==> src/rtl/snake_defs.sv <==
// ============================================================================
// Module  : snake_defs
// Brief   : Shared widths, tile geometry and FSM encoding for the snake game.
// Revision: 1.0 - initial release
// ============================================================================
`default_nettype none

package snake_defs;

  localparam int BIT       = 10;
  localparam int MAX_LEN   = 16;
  localparam int IDX_W     = 4;
  localparam int TILE_LOG2 = 4;
  localparam int MAX_RETRY = 7;

  localparam logic [1:0] ST_IDLE  = 2'd0;
  localparam logic [1:0] ST_TRIG  = 2'd1;
  localparam logic [1:0] ST_LATCH = 2'd2;
  localparam logic [1:0] ST_SCAN  = 2'd3;

endpackage

`default_nettype wire

==> src/rtl/food_placer.sv <==
// ============================================================================
// Module  : food_placer
// Brief   : Draws tile-aligned food candidates from random_position and
//           rejects any that land on the snake body, retrying a bounded number
//           of times before committing anyway.
// Revision: 1.0 - initial release
// ============================================================================
`default_nettype none

module food_placer #(
  parameter int BIT       = snake_defs::BIT,
  parameter int MAX_LEN   = snake_defs::MAX_LEN,
  parameter int IDX_W     = snake_defs::IDX_W,
  parameter int TILE_LOG2 = snake_defs::TILE_LOG2,
  parameter int MAX_RETRY = snake_defs::MAX_RETRY
) (
  input  logic             clk,
  input  logic             reset,
  input  logic             place_req,
  input  logic [IDX_W:0]   snake_len,
  output logic [IDX_W-1:0] seg_idx,
  input  logic [BIT-1:0]   seg_x,
  input  logic [BIT-1:0]   seg_y,
  output logic             rng_trigger,
  input  logic [BIT-1:0]   rng_x,
  input  logic [BIT-1:0]   rng_y,
  output logic [BIT-1:0]   food_x,
  output logic [BIT-1:0]   food_y,
  output logic             food_valid,
  output logic             busy,
  output logic             placed,
  output logic             place_fail
);

  import snake_defs::*;

  localparam int RETRY_W = (MAX_RETRY < 1) ? 1 : $clog2(MAX_RETRY + 1);
  localparam logic [RETRY_W-1:0] RETRY_MAX = RETRY_W'(MAX_RETRY);
  localparam logic [IDX_W:0]     LEN_MAX   = (IDX_W + 1)'(MAX_LEN);

  logic [1:0]         state_q,       state_d;
  logic [BIT-1:0]     cand_x_q,      cand_x_d;
  logic [BIT-1:0]     cand_y_q,      cand_y_d;
  logic [BIT-1:0]     food_x_q,      food_x_d;
  logic [BIT-1:0]     food_y_q,      food_y_d;
  logic               food_valid_q,  food_valid_d;
  logic               placed_q,      placed_d;
  logic               place_fail_q,  place_fail_d;
  logic               rng_trigger_q, rng_trigger_d;
  logic [IDX_W-1:0]   seg_idx_q,     seg_idx_d;
  logic [RETRY_W-1:0] retry_q,       retry_d;

  logic [IDX_W:0] len_clamped;
  logic [IDX_W:0] last_idx;
  logic           hit;
  logic           at_last;
  logic           commit;
  logic           force_fail;

  // Low tile bits are discarded by the alignment.
  logic unused_rng_lsbs;
  assign unused_rng_lsbs = ^{rng_x[TILE_LOG2-1:0], rng_y[TILE_LOG2-1:0]};

  always_comb begin
    len_clamped = (snake_len > LEN_MAX) ? LEN_MAX : snake_len;
    last_idx    = len_clamped - (IDX_W + 1)'(1);
    hit         = (seg_x == cand_x_q) && (seg_y == cand_y_q);
    at_last     = ({1'b0, seg_idx_q} == last_idx);
  end

  always_ff @(posedge clk or posedge reset) begin
    if (reset) begin
      state_q       <= ST_IDLE;
      cand_x_q      <= '0;
      cand_y_q      <= '0;
      food_x_q      <= '0;
      food_y_q      <= '0;
      food_valid_q  <= 1'b0;
      placed_q      <= 1'b0;
      place_fail_q  <= 1'b0;
      rng_trigger_q <= 1'b0;
      seg_idx_q     <= '0;
      retry_q       <= '0;
    end else begin
      state_q       <= state_d;
      cand_x_q      <= cand_x_d;
      cand_y_q      <= cand_y_d;
      food_x_q      <= food_x_d;
      food_y_q      <= food_y_d;
      food_valid_q  <= food_valid_d;
      placed_q      <= placed_d;
      place_fail_q  <= place_fail_d;
      rng_trigger_q <= rng_trigger_d;
      seg_idx_q     <= seg_idx_d;
      retry_q       <= retry_d;
    end
  end

  always_comb begin
    state_d      = state_q;
    cand_x_d     = cand_x_q;
    cand_y_d     = cand_y_q;
    seg_idx_d    = seg_idx_q;
    retry_d      = retry_q;
    food_valid_d = food_valid_q;
    commit       = 1'b0;
    force_fail   = 1'b0;

    case (state_q)
      ST_IDLE: begin
        if (place_req) begin
          state_d      = ST_TRIG;
          food_valid_d = 1'b0;
          retry_d      = '0;
        end
      end
      ST_TRIG: begin
        state_d = ST_LATCH;
      end
      ST_LATCH: begin
        // random_position already updated on the TRIG edge.
        cand_x_d  = {rng_x[BIT-1:TILE_LOG2], {TILE_LOG2{1'b0}}};
        cand_y_d  = {rng_y[BIT-1:TILE_LOG2], {TILE_LOG2{1'b0}}};
        seg_idx_d = '0;
        if (len_clamped == '0) begin
          commit = 1'b1;
        end else begin
          state_d = ST_SCAN;
        end
      end
      ST_SCAN: begin
        if (hit) begin
          if (retry_q < RETRY_MAX) begin
            retry_d = retry_q + RETRY_W'(1);
            state_d = ST_TRIG;
          end else begin
            commit     = 1'b1;
            force_fail = 1'b1;
          end
        end else if (at_last) begin
          commit = 1'b1;
        end else begin
          seg_idx_d = seg_idx_q + IDX_W'(1);
        end
      end
      default: begin
        state_d = ST_IDLE;
      end
    endcase

    if (commit) begin
      state_d      = ST_IDLE;
      food_valid_d = 1'b1;
    end

    food_x_d      = commit ? cand_x_d : food_x_q;
    food_y_d      = commit ? cand_y_d : food_y_q;
    placed_d      = commit;
    place_fail_d  = force_fail;
    rng_trigger_d = (state_d == ST_TRIG);
  end

  always_comb begin
    busy        = (state_q != ST_IDLE);
    seg_idx     = seg_idx_q;
    rng_trigger = rng_trigger_q;
    food_x      = food_x_q;
    food_y      = food_y_q;
    food_valid  = food_valid_q;
    placed      = placed_q;
    place_fail  = place_fail_q;
  end

endmodule

`default_nettype wire

==> config.mk <==
export PLATFORM = ihp-sg13g2
export DESIGN_NAME = food_placer
export DESIGN_NICKNAME = d
export VERILOG_FILES = /design/src/rtl/snake_defs.sv /design/src/rtl/food_placer.sv
export SDC_FILE = /design/constraint.sdc
export NUM_CORES = 1
export LEC_CHECK = 0
export ABC_AREA = 1
export BUFFER_PORTS_ARGS = -buffer_cell sg13g2_buf_2
export CAP_MARGIN = 20
export CORE_MARGIN = 24
export CORE_UTILIZATION = 48
export DETAILED_ROUTE_END_ITERATION = 10
export MAX_ROUTING_LAYER = Metal4
export PLACE_DENSITY = 0.79
export SLEW_MARGIN = 30
export SYNTH_ARGS = -nofsm -noshare
export SYNTH_HDL_FRONTEND = slang
export SYNTH_SLANG_ARGS = --single-unit
export TNS_END_PERCENT = 10
==> constraint.sdc <==
create_clock -name clk -period 1.25 [get_ports clk]
set_input_delay 0.1875 -clock clk [delete_from_list [all_inputs] [get_ports clk]]
set_output_delay 0.1875 -clock clk [all_outputs]
set_load 0.01 [all_outputs]
Word level (Yosys, flattened, before mapping):

Index checks and enable logic that the tools add are counted.

* logic and storage cells: 65
* input bits: 48
* bits in registers: 53

* equality and inequality tests: 12
* mux-type cells: 26
* reduce and logical (&&, ||, !) cells: 11
* $lt $le $gt $ge: 2
* add/sub/neg operators: 3

Operator list (number)
* $eq A10 B10 Y1: 2
* $mux W10: 2
* $mux W2: 5
* $ne A2 B2 Y1 const B: 5
* $reduce_bool A2 Y1: 5
* $mux W1: 9
* $mux W3: 3
* $mux W4: 2
* $pmux W2 S4: 1
* $pmux W4 S2: 1
* $pmux W3 S2: 1
* $eq A4 B5 Y1: 1
* $gt A5 B5 Y1 const B: 1
* $logic_not A5 Y1: 1
* $mux W5: 1
* $sub A5 B1 Y5 const B: 1
* $add A4 B1 Y4 const B: 1
* $eq A2 B1 Y1 const B: 2
* $eq A2 B2 Y1 const B: 2
* $reduce_and A4 Y1: 1
* $add A3 B1 Y3 const B: 1
* $lt A3 B3 Y1 const B: 1
* $reduce_and A3 Y1: 1
* $logic_not A2 Y1: 1
* other kinds (3): 3

Logic depth before layout (Yosys ltp):

Gate-level depths: netlist (run 1).

* depth in word-level cells: 9
* gate-level depth with buffers: 13

Least setup slack after synthesis (run 1):

OpenSTA, ideal clock, no wires.

* path type: input-to-reg
* start point: input seg_x[0]
* end point: register food_y_q[0] (netlist: food_y[0])
* setup time: 0.119 ns
* stages on the path: 11
* slack: 0.128 ns
* data arrival time: 1.003 ns
* cells stage by stage: xnor2_1 -> nand2_1 -> nor2_1 -> nand3_1 -> nor2_2 -> nor2_2 -> nand2_2 -> nand2_2 -> buf_8 -> nand2_2 -> nand2_1

* cells in the longest elaborated chain, start to end: 4

Ends and longest elaborated chain
* from (decl): line food_placer.sv:22 `input logic [BIT-1:0] seg_x,`
* $eq A10 B10 Y1: line food_placer.sv:67 `hit = (seg_x == cand_x_q) && (seg_y == cand_y_q);`
* $logic_and A1 B1 Y1: line food_placer.sv:67
* $mux W1: line food_placer.sv:132 `if (hit) begin`
* $pmux W1 S2: line food_placer.sv:109 `case (state_q)`
* to (signal assigned): line food_placer.sv:89 `food_y_q <= food_y_d;`
* to (decl): line food_placer.sv:45 `logic [BIT-1:0] food_y_q, food_y_d;`

No other way between the ends.
A chain may end at the register's enable or synchronous reset.

Worst setup path in the final report (run 1):

* start point: register cand_y_q[1]
* end point: register food_x_q[8] (netlist: food_x[8])

* cells in the longest elaborated chain, start to end: 4

Ends and longest elaborated chain
* from (decl): line food_placer.sv:43 `logic [BIT-1:0] cand_y_q, cand_y_d;`
* from (signal assigned): line food_placer.sv:87 `cand_y_q <= cand_y_d;`
* $eq A10 B10 Y1: line food_placer.sv:67
* $logic_and A1 B1 Y1: line food_placer.sv:67
* $mux W1: line food_placer.sv:132
* $pmux W1 S2: line food_placer.sv:109
* to (signal assigned): line food_placer.sv:88 `food_x_q <= food_x_d;`
* to (decl): line food_placer.sv:44 `logic [BIT-1:0] food_x_q, food_x_d;`

No other way between the ends.

==> flow_summary.json, run 1 <==
{
  "coreArea_um2": 9340,
  "cts_buffers": 9,
  "final.min_clock_period_ns": 1.28,
  "leakagePower_nw": 248,
  "grt-busiest-layer": "Metal2",
  "start_util_pct": 50.7,
  "clock_latency_ns": 0.23,
  "violations": "negative setup slack",
  "cp-start-kind": "register",
  "die_height_um": 147,
  "finalHoldViolCount": 0,
  "crit_start": "cand_y_q[1]",
  "clk_path_buf_depth": 2,
  "avgSynthCellArea_um2": 17.1,
  "ff2ff_path_depth": 11,
  "n_antenna_cell": 0,
  "finalWirelength_um": 9800,
  "yosys.area.top_type_share_pct": 54.8,
  "cp_cell_sequence": "xnor2_1 -> nand2_2 -> nor2_2 -> nand3_1 -> buf_1 -> nor3_2 -> nor2b_2 -> nand2_2 -> buf_8 -> nand2_2 -> nand2_2",
  "die_area_um2": 21700,
  "grt_util_metal2_pct": 16.1,
  "place_area_um2": 5680,
  "critPathBufInv": 2,
  "worst_slack_ns": -0.0286,
  "ios": 77,
  "antenna_found_initial": 0,
  "maxCapViolCount": 0,
  "setup_viol": 17,
  "holdWs_ns": 0.166,
  "seq_area_frac_synth_pct": 54.8,
  "fmaxAchievable_ghz": 0.782,
  "synthTopCellsByCount": "nand2_1, dfrbpq_1, nand3_1",
  "pwr_density_cell_nw_per_um2": 913,
  "outcome": "complete, but fails checks",
  "vdd_drop_max_v": 0.00801,
  "path_clk_slew_ns": 0.05,
  "crit_type": "register to register",
  "crit_arrival_ns": 1.39,
  "skew_ns": 0.00532,
  "firstDrtPassIters": 4,
  "use_metal3_pct": 10.0,
  "max_stage_delay_ns": 0.20,
  "grt_pass1_vias": 2323,
  "endpoint": "food_x[8]",
  "area_delta_synth_final_pct": 27.4,
  "yosysMostFrequentCell": "nand2_1",
  "relSlewSlack_pct": 90.0,
  "ys_types": 23,
  "synthCells": 277,
  "slew_viol_final": 0,
  "die_x_um": 147,
  "ys.warnings.count": 1,
  "slowest_stage": "dfrbpq_2",
  "syn-num-nets": 325,
  "grt_start_max_net_pins": 9,
  "rr_endpoint": "food_x[8]",
  "drive_gt1_share_pct": 36.4,
  "postLayoutCellArea_um2": 6040,
  "via_per_inst": 5.47,
  "globalRoute.totalOverflow": 0,
  "min_path_type": "input port to register",
  "antenna_left": 0,
  "drt_iter0_drc": 160,
  "rrSetupSlack_ns": -0.03,
  "crit_family": "simple AND/OR/NAND/NOR gates",
  "worstSetupEndpointType": "register",
  "rows": 25,
  "place.detailed.hpwl_um": 7840,
  "grt_util_all_layers_pct": 8.83,
  "gp_congestion": 0.647,
  "synth-main-ff-cell": "dfrbpq_1",
  "cts_tree": "built",
  "crit_required_ns": 1.36,
  "grtUsagemetal4_pct": 0,
  "grt_pass1_wl_um": 15200,
  "routedWlPerCell_um": 24.7,
  "worst_pin_slew_ns": 0.250,
  "drv_fanout": 0,
  "crit_fanout": 8,
  "nets": 443,
  "critical_path_cell_count": 11,
  "synth_top_cell_by_area": "dfrbpq_1",
  "rsz0062_at_grt": "true",
  "tap_cells": 0,
  "final_util_pct": 64.6,
  "cts_max_level": 3,
  "cp_common_cell": "nand2_2",
  "drc": 0,
  "io_buffers": 68,
  "cts.sinks": 53,
  "netlist_area_um2": 4740,
  "period_share_pct": 102,
  "synthTopCellsByArea": "dfrbpq_1, nand2_1, xnor2_1",
  "synth-seq-cells": 53,
  "root_buffer": "buf_4",
  "r2r_start": "cand_y_q[1]",
  "vias": 2168
}
==> flip-flops by register name, summed over array words and instances (netlist names) <==
name and flops:
cand_x_q 10, food_y 10, retry_q 3, cand_y_q 10
seg_idx 4, rng_trigger 1, food_valid 1, state_q 2
place_fail 1, food_x 10, placed 1
==> through the flow <==
stage	cells	setup WS [ns]	setup TNS (ns)	power (mW)
after floorplan	277	0.128	0	4.18
after global placement	376	-0.0334	-0.392	4.71
after detailed placement	376	-0.131	-1.74	4.79
after CTS	392	-0.0141	-0.0713	5.47
after global routing	396	-0.0873	-1.67	5.82
final	396	-0.0286	-0.187	5.51
==> worst min-delay path by stage <==
stage	start	end	slack, ns	cells after the start
5_1_grt	rng_x[5]	cand_x_q[5]	0.14	2
4_1_cts	rng_x[6]	cand_x_q[6]	0.15	2
2_1_floorplan	cand_x_q[0]	cand_x_q[0]	0.27	1
3_3_place_gp	cand_x_q[1]	cand_x_q[1]	0.28	1
3_5_place_dp	cand_x_q[0]	cand_x_q[0]	0.29	1
6_report	rng_x[6]	cand_x_q[6]	0.17	2
==> metal layers <==
metal,vias up,routed length (um)
Metal1,1169,-
Metal2,959,5110
Metal3,40,4460
Metal4,0,229
Metal5,-,0
==> cell families after synthesis <==
group | count (synthesis) | synth area share [%]
compound gates | 9 | 1.84
xor+xnor | 27 | 8.27
buf+inv | 24 | 3.91
flops | 53 | 54.8
mux | 12 | 4.60
simple gates | 152 | 26.6
==> layout make-up <==
cell class | instances | area (um2)
fillers | 464 | 3310
clock inverters | 3 | 16.3
repair buffers | 115 | 1140
multi-input cells | 200 | 2050
inverters | 16 | 90.7
flip-flops and latches | 53 | 2610
clock buffers | 9 | 131
==> power breakdown <==
group          switching, mW  internal [mW]
logic                  0.847          0.820
clock network          0.354          0.273
registers              0.216           3.00
total                   1.42           4.09
==> placed cells by master, fill, tap and decap left out, drive strengths merged <==
cell type / synthesis / routed
nand3: 34 / 34
nand2: 77 / 77
nor2b: 11 / 11
xor2: 1 / 1
nor2: 21 / 21
inv: 16 / 19
or2: 1 / 1
a21oi: 2 / 2
nor3: 6 / 6
dfrbpq: 53 / 53
xnor2: 26 / 26
nand2b: 2 / 2
a22oi: 1 / 1
o21ai: 5 / 5
mux2: 12 / 12
buf: 8 / 124
a21o: 1 / 1
==> timing repair <==
item	CTS	global route
pin swaps	8	11
setup endpoints to repair	26	32
resized for setup	15	22
hold buffers	0	0
setup buffers	4	4
hold endpoints to repair	0	0
(Power assumes the default switching activity.)
==> inputs of run 2 (changes only) <==
CORE_MARGIN = 20   (was 24)
==> run 2 against run 1 <==
- total power grew 3.6%
- critical endpoint is now food_y[8]
- the flow still finishes with violations (negative setup slack)
- register-to-register slack lost 0.06 ns
- first-iteration DRC count shrank 24%
- via count grew 1.1%
- critical path type unchanged
==> flow_summary.json, run 2 (synthesis results as in run 1) <==
{
  "wl_metal4_um": 325,
  "cts_tree": "built",
  "vias": 2192,
  "cts.sinks": 53,
  "path_clk_slew_ns": 0.05,
  "grt_util_all_layers_pct": 9.59,
  "crit_required_ns": 1.37,
  "relSlewSlack_pct": 90.8,
  "instances_no_fill": 407,
  "worst_pin_slew_ns": 0.231,
  "fmaxAchievable_ghz": 0.749,
  "firstDrtPassIters": 4,
  "clk_path_buf_depth": 2,
  "finalWirelength_um": 10200,
  "globalRoute.totalOverflow": 0,
  "holdWs_ns": 0.171,
  "crit_fanout": 5,
  "final_common_cell": "buf_2",
  "cts_hold_buffers": 0,
  "tap_cells": 0,
  "violations": "negative setup slack",
  "nets": 454,
  "drt_iter0_drc": 122,
  "cp-start-kind": "register",
  "gp_congestion": 0.676,
  "grt_pass1_wl_um": 14900,
  "maxCapViolCount": 0,
  "place.detailed.hpwl_um": 7900,
  "die_height_um": 139,
  "worstSetupEndpointType": "register",
  "period_share_pct": 107,
  "start_util_pct": 50.7,
  "finalHoldViolCount": 0,
  "final.min_clock_period_ns": 1.34,
  "crit_arrival_ns": 1.45,
  "drt-metal2-wl_um": 5610,
  "slew_viol_final": 0,
  "antenna_left": 0,
  "io_buffers": 68,
  "cts_max_level": 3,
  "n_antenna_cell": 0,
  "min_path_type": "input port to register",
  "dpl.cell_count": 382,
  "rows": 25,
  "coreArea_um2": 9340,
  "cts_buffers": 9,
  "drive_gt1_share_pct": 38.8,
  "die_x_um": 139,
  "crit_type": "register to register",
  "rsz0062_at_grt": "true",
  "clock_latency_ns": 0.23,
  "skew_ns": 0.00869,
  "routedWlPerCell_um": 25.1,
  "worst_slack_ns": -0.0859,
  "drv_fanout": 0,
  "area_delta_synth_final_pct": 32.9,
  "leakagePower_nw": 239,
  "outcome": "complete, but fails checks",
  "ios": 77,
  "setup_viol": 23,
  "grt_pass1_vias": 2234,
  "root_buffer": "buf_4",
  "metal3WireLength_um": 4270,
  "grt_start_max_net_pins": 9,
  "via_per_inst": 5.39,
  "antenna_found_initial": 0,
  "setup_tns_ns": -1.57,
  "die_area_um2": 19400,
  "drc": 0,
  "final_cell_mix": "buf_2, dfrbpq_1, nand2_1",
  "pwr_density_cell_nw_per_um2": 907,
  "vdd_drop_max_v": 0.0102
}
run 2: worst max-delay path: stages (launching register included):
cell and delay [ns]:
dfrbpq_1 0.21, xnor2_1 0.12, nand2_1 0.09, nor2_2 0.05
nand3_1 0.15, nor2_2 0.12, nor2_2 0.05, nand2_2 0.08
nand2_2 0.09, buf_8 0.11, buf_16 0.08, nand2_2 0.03
nand2_1 0.05
run 2: path summary, 6_finish.rpt:
| path | end | cells after the start | slack, ns | from |
|---|---|---|---|---|
| min in group asynchronous | cand_y_q[6] | 2 | 0.22 | reset |
| worst min register to register | food_x[2] | 2 | 0.30 | food_x[2] |
| worst min-delay path | cand_y_q[5] | 2 | 0.17 | rng_y[5] |
| worst max-delay path | food_y[8] | 12 | -0.09 | cand_y_q[3] |
| max in group asynchronous | retry_q[2] | 4 | 0.71 | reset |
| worst max register to register | food_y[8] | 12 | -0.09 | cand_y_q[3] |
run 2: routing by layer:
metal	GRT usage, %	vias to the layer above	part of all wire, %
Metal3	10.6	37	42
Metal2	17.6	964	55
Metal4	0.192	0	3.2
Metal5	-	-	0
Metal1	-	1191	-
run 2: power by group:
part / internal (mW) / total (mW) / switching, mW
sequential: 3.01 / 3.22 / 0.218
clock: 0.273 / 0.632 / 0.359
combinational: 0.967 / 1.86 / 0.889
total: 4.25 / 5.71 / 1.47
run 2: what timing repair did:
item / 4_1_cts / 5_1_grt
gates resized for setup: 31 / 25
setup endpoints to repair: 25 / 32
pin swaps: 7 / 16
setup buffers: 4 / 9
run 2: cell type report:
type / count / area, um2
fill: 434 / 3050
multi-input combinational: 200 / 2070
clock buffer: 9 / 131
inverter: 16 / 90.7
clock inverter: 3 / 16.3
sequential: 53 / 2610
timing repair buffer: 126 / 1380
run 2: stage by stage:
stage	cell area [um2]	power (mW)	utilization [%]	worst slack (ns)
5_1_grt	6300	5.98	67.4	-0.157
4_1_cts	6100	5.55	65.2	-0.0305
2_1_floorplan	4740	4.18	-	0.128
3_5_place_dp	5720	4.78	61.2	-0.113
6_report	6300	5.71	67.4	-0.0859
3_3_place_gp	5720	4.70	61.2	-0.0446
==> inputs of run 3 (changes only) <==
CORE_MARGIN = 25   (was 20)
SETUP_SLACK_MARGIN = 0.05   (was not set)
==> run 3 against run 2 <==
- the flow still finishes with violations (negative setup slack)
- total power fell by 3.7%
- flip-flop and latch count unchanged
- clock-buffer cell count unchanged
- utilization shrank 2.9 points
- critical path type unchanged
- critical endpoint is now food_y[4]
==> flow_summary.json, run 3 (synthesis results as in run 1) <==
{
  "seqPwrFrac_pct": 58.4,
  "outcome": "complete, but fails checks",
  "vias": 2113,
  "intPower_mw": 4.11,
  "clockPowerShare_pct": 11.5,
  "clk_path_buf_depth": 2,
  "pre_cts_slack_ns": -0.0905,
  "period_share_pct": 102,
  "crit_required_ns": 1.37,
  "drive_gt1_share_pct": 34.5,
  "cp-start-kind": "register",
  "p_comb_share_pct": 30.2,
  "crit_fanout": 8,
  "pwr_density_cell_nw_per_um2": 913,
  "drt_iter0_drc": 116,
  "worst_pin_slew_ns": 0.244,
  "cts_hold_buffers": 0,
  "switching_power_mw": 1.39,
  "path_clk_slew_ns": 0.05,
  "start_util_pct": 50.7,
  "postLayoutCellArea_um2": 6030,
  "place_area_um2": 5680,
  "routedWlPerCell_um": 23.9,
  "finalWirelength_um": 9470,
  "ios": 77,
  "nets": 444,
  "final_common_cell": "buf_2",
  "cts.sinks": 53,
  "die_area_um2": 22300,
  "drc": 0,
  "via_per_inst": 5.32,
  "grt_pass1_vias": 2290,
  "root_buffer": "buf_4",
  "globalRoute.totalOverflow": 0,
  "final.min_clock_period_ns": 1.28,
  "final_cell_mix": "buf_2, nand2_1, dfrbpq_1",
  "leakagePower_nw": 252,
  "setup_viol": 18,
  "clock_latency_ns": 0.24,
  "fmaxAchievable_ghz": 0.784,
  "slew_viol_final": 0,
  "gp_congestion": 0.653,
  "cts_buffers": 9,
  "vdd_drop_max_v": 0.00743,
  "violations": "negative setup slack",
  "min_path_type": "input port to register",
  "worstSetupEndpointType": "register",
  "antenna_found_initial": 0,
  "grt_start_max_net_pins": 9,
  "crit_arrival_ns": 1.39,
  "grt_pass1_wl_um": 14600,
  "relSlewSlack_pct": 90.3,
  "die_x_um": 149,
  "drv_fanout": 0,
  "antenna_left": 0,
  "place.detailed.hpwl_um": 7720,
  "die_height_um": 149,
  "io_buffers": 68,
  "worst_slack_ns": -0.0260,
  "area_delta_synth_final_pct": 27.2,
  "cts_tree": "built",
  "finalHoldViolCount": 0,
  "firstDrtPassIters": 4,
  "cts_max_level": 3,
  "maxCapViolCount": 0,
  "n_antenna_cell": 0,
  "rsz0062_at_grt": "true",
  "rows": 25,
  "crit_type": "register to register",
  "tap_cells": 0,
  "grt_util_all_layers_pct": 8.39,
  "skew_ns": 0.00778,
  "coreArea_um2": 9340,
  "switching_share_pct": 25.3
}
## run 3: cell types whose count changed in the layout (fill, tap and decap cells not counted), moves of 2 or more
cell / before / now
buf_8: 9 / 4
buf_1: 35 / 33
dfrbpq_1: 43 / 48
dfrbpq_2: 10 / 5
nand2_1: 40 / 48
buf_16: 4 / 2
nand2_2: 37 / 29
## run 3: layer usage
layer   track usage, %  vias to the layer above  routed length, um
Metal5               -                        -                  0
Metal4               0                        0                139
Metal3            9.83                       31               4410
Metal2            14.9                      913               4920
Metal1               -                     1169                  -
## run 3: through the flow
step / hold WS (ns) / std cells / util (%) / power (mW) / TNS (ns)
floorplan: 0.275 / 277 / - / 4.18 / 0
global placement: 0.285 / 379 / 60.8 / 4.72 / -0.506
detailed placement: 0.288 / 379 / 60.8 / 4.78 / -1.48
CTS: 0.146 / 397 / 63.9 / 5.49 / 0
global route: 0.134 / 397 / 64.5 / 5.80 / -3.21
finish: 0.156 / 397 / 64.5 / 5.50 / -0.223
## run 3: layout make-up
type	count	area [um2]
Clock buffer	9	131
Clock inverter	3	16.3
Fill cell	451	3320
Inverter	16	90.7
Multi-Input combinational cell	200	2040
Sequential cell	53	2610
Timing Repair Buffer	116	1140
## run 3: final timing paths
kind / start / endpoint / slack, ns / depth (start not counted)
setup reg to reg: cand_x_q[7] / food_y[4] / -0.03 / 12
min in group asynchronous: reset / food_x[9] / 0.22 / 2
hold reg to reg: cand_x_q[2] / cand_x_q[2] / 0.30 / 1
hold / removal: rng_x[4] / cand_x_q[4] / 0.16 / 2
max in group asynchronous: reset / cand_x_q[1] / 0.60 / 4
setup / recovery: cand_x_q[7] / food_y[4] / -0.03 / 12
## run 3: what timing repair did
action,in CTS,in global routing
resized for setup,15,15
setup endpoints to repair,32,32
pin swaps,13,2
setup buffers,6,0
## run 3: worst max-delay path, stage by stage, from the launching register on
cell and delay [ns]:
dfrbpq_2 0.20, xnor2_1 0.11, nand2_1 0.09, nor2_2 0.07
nand3_1 0.08, buf_4 0.10, nor2_2 0.08, nor2_2 0.06
nand2_2 0.06, nand2_2 0.11, buf_8 0.12, nand2_2 0.03
nand2_2 0.05
## run 3: power groups by stage
stage | logic, mW | clock network (mW) | registers (mW)
4_1_cts | 1.63 | 0.642 | 3.22
5_1_grt | 1.84 | 0.705 | 3.25
3_3_place_gp | 1.49 | 0 | 3.22
2_1_floorplan | 0.936 | 0 | 3.24
6_report | 1.66 | 0.631 | 3.21
3_5_place_dp | 1.56 | 0 | 3.23
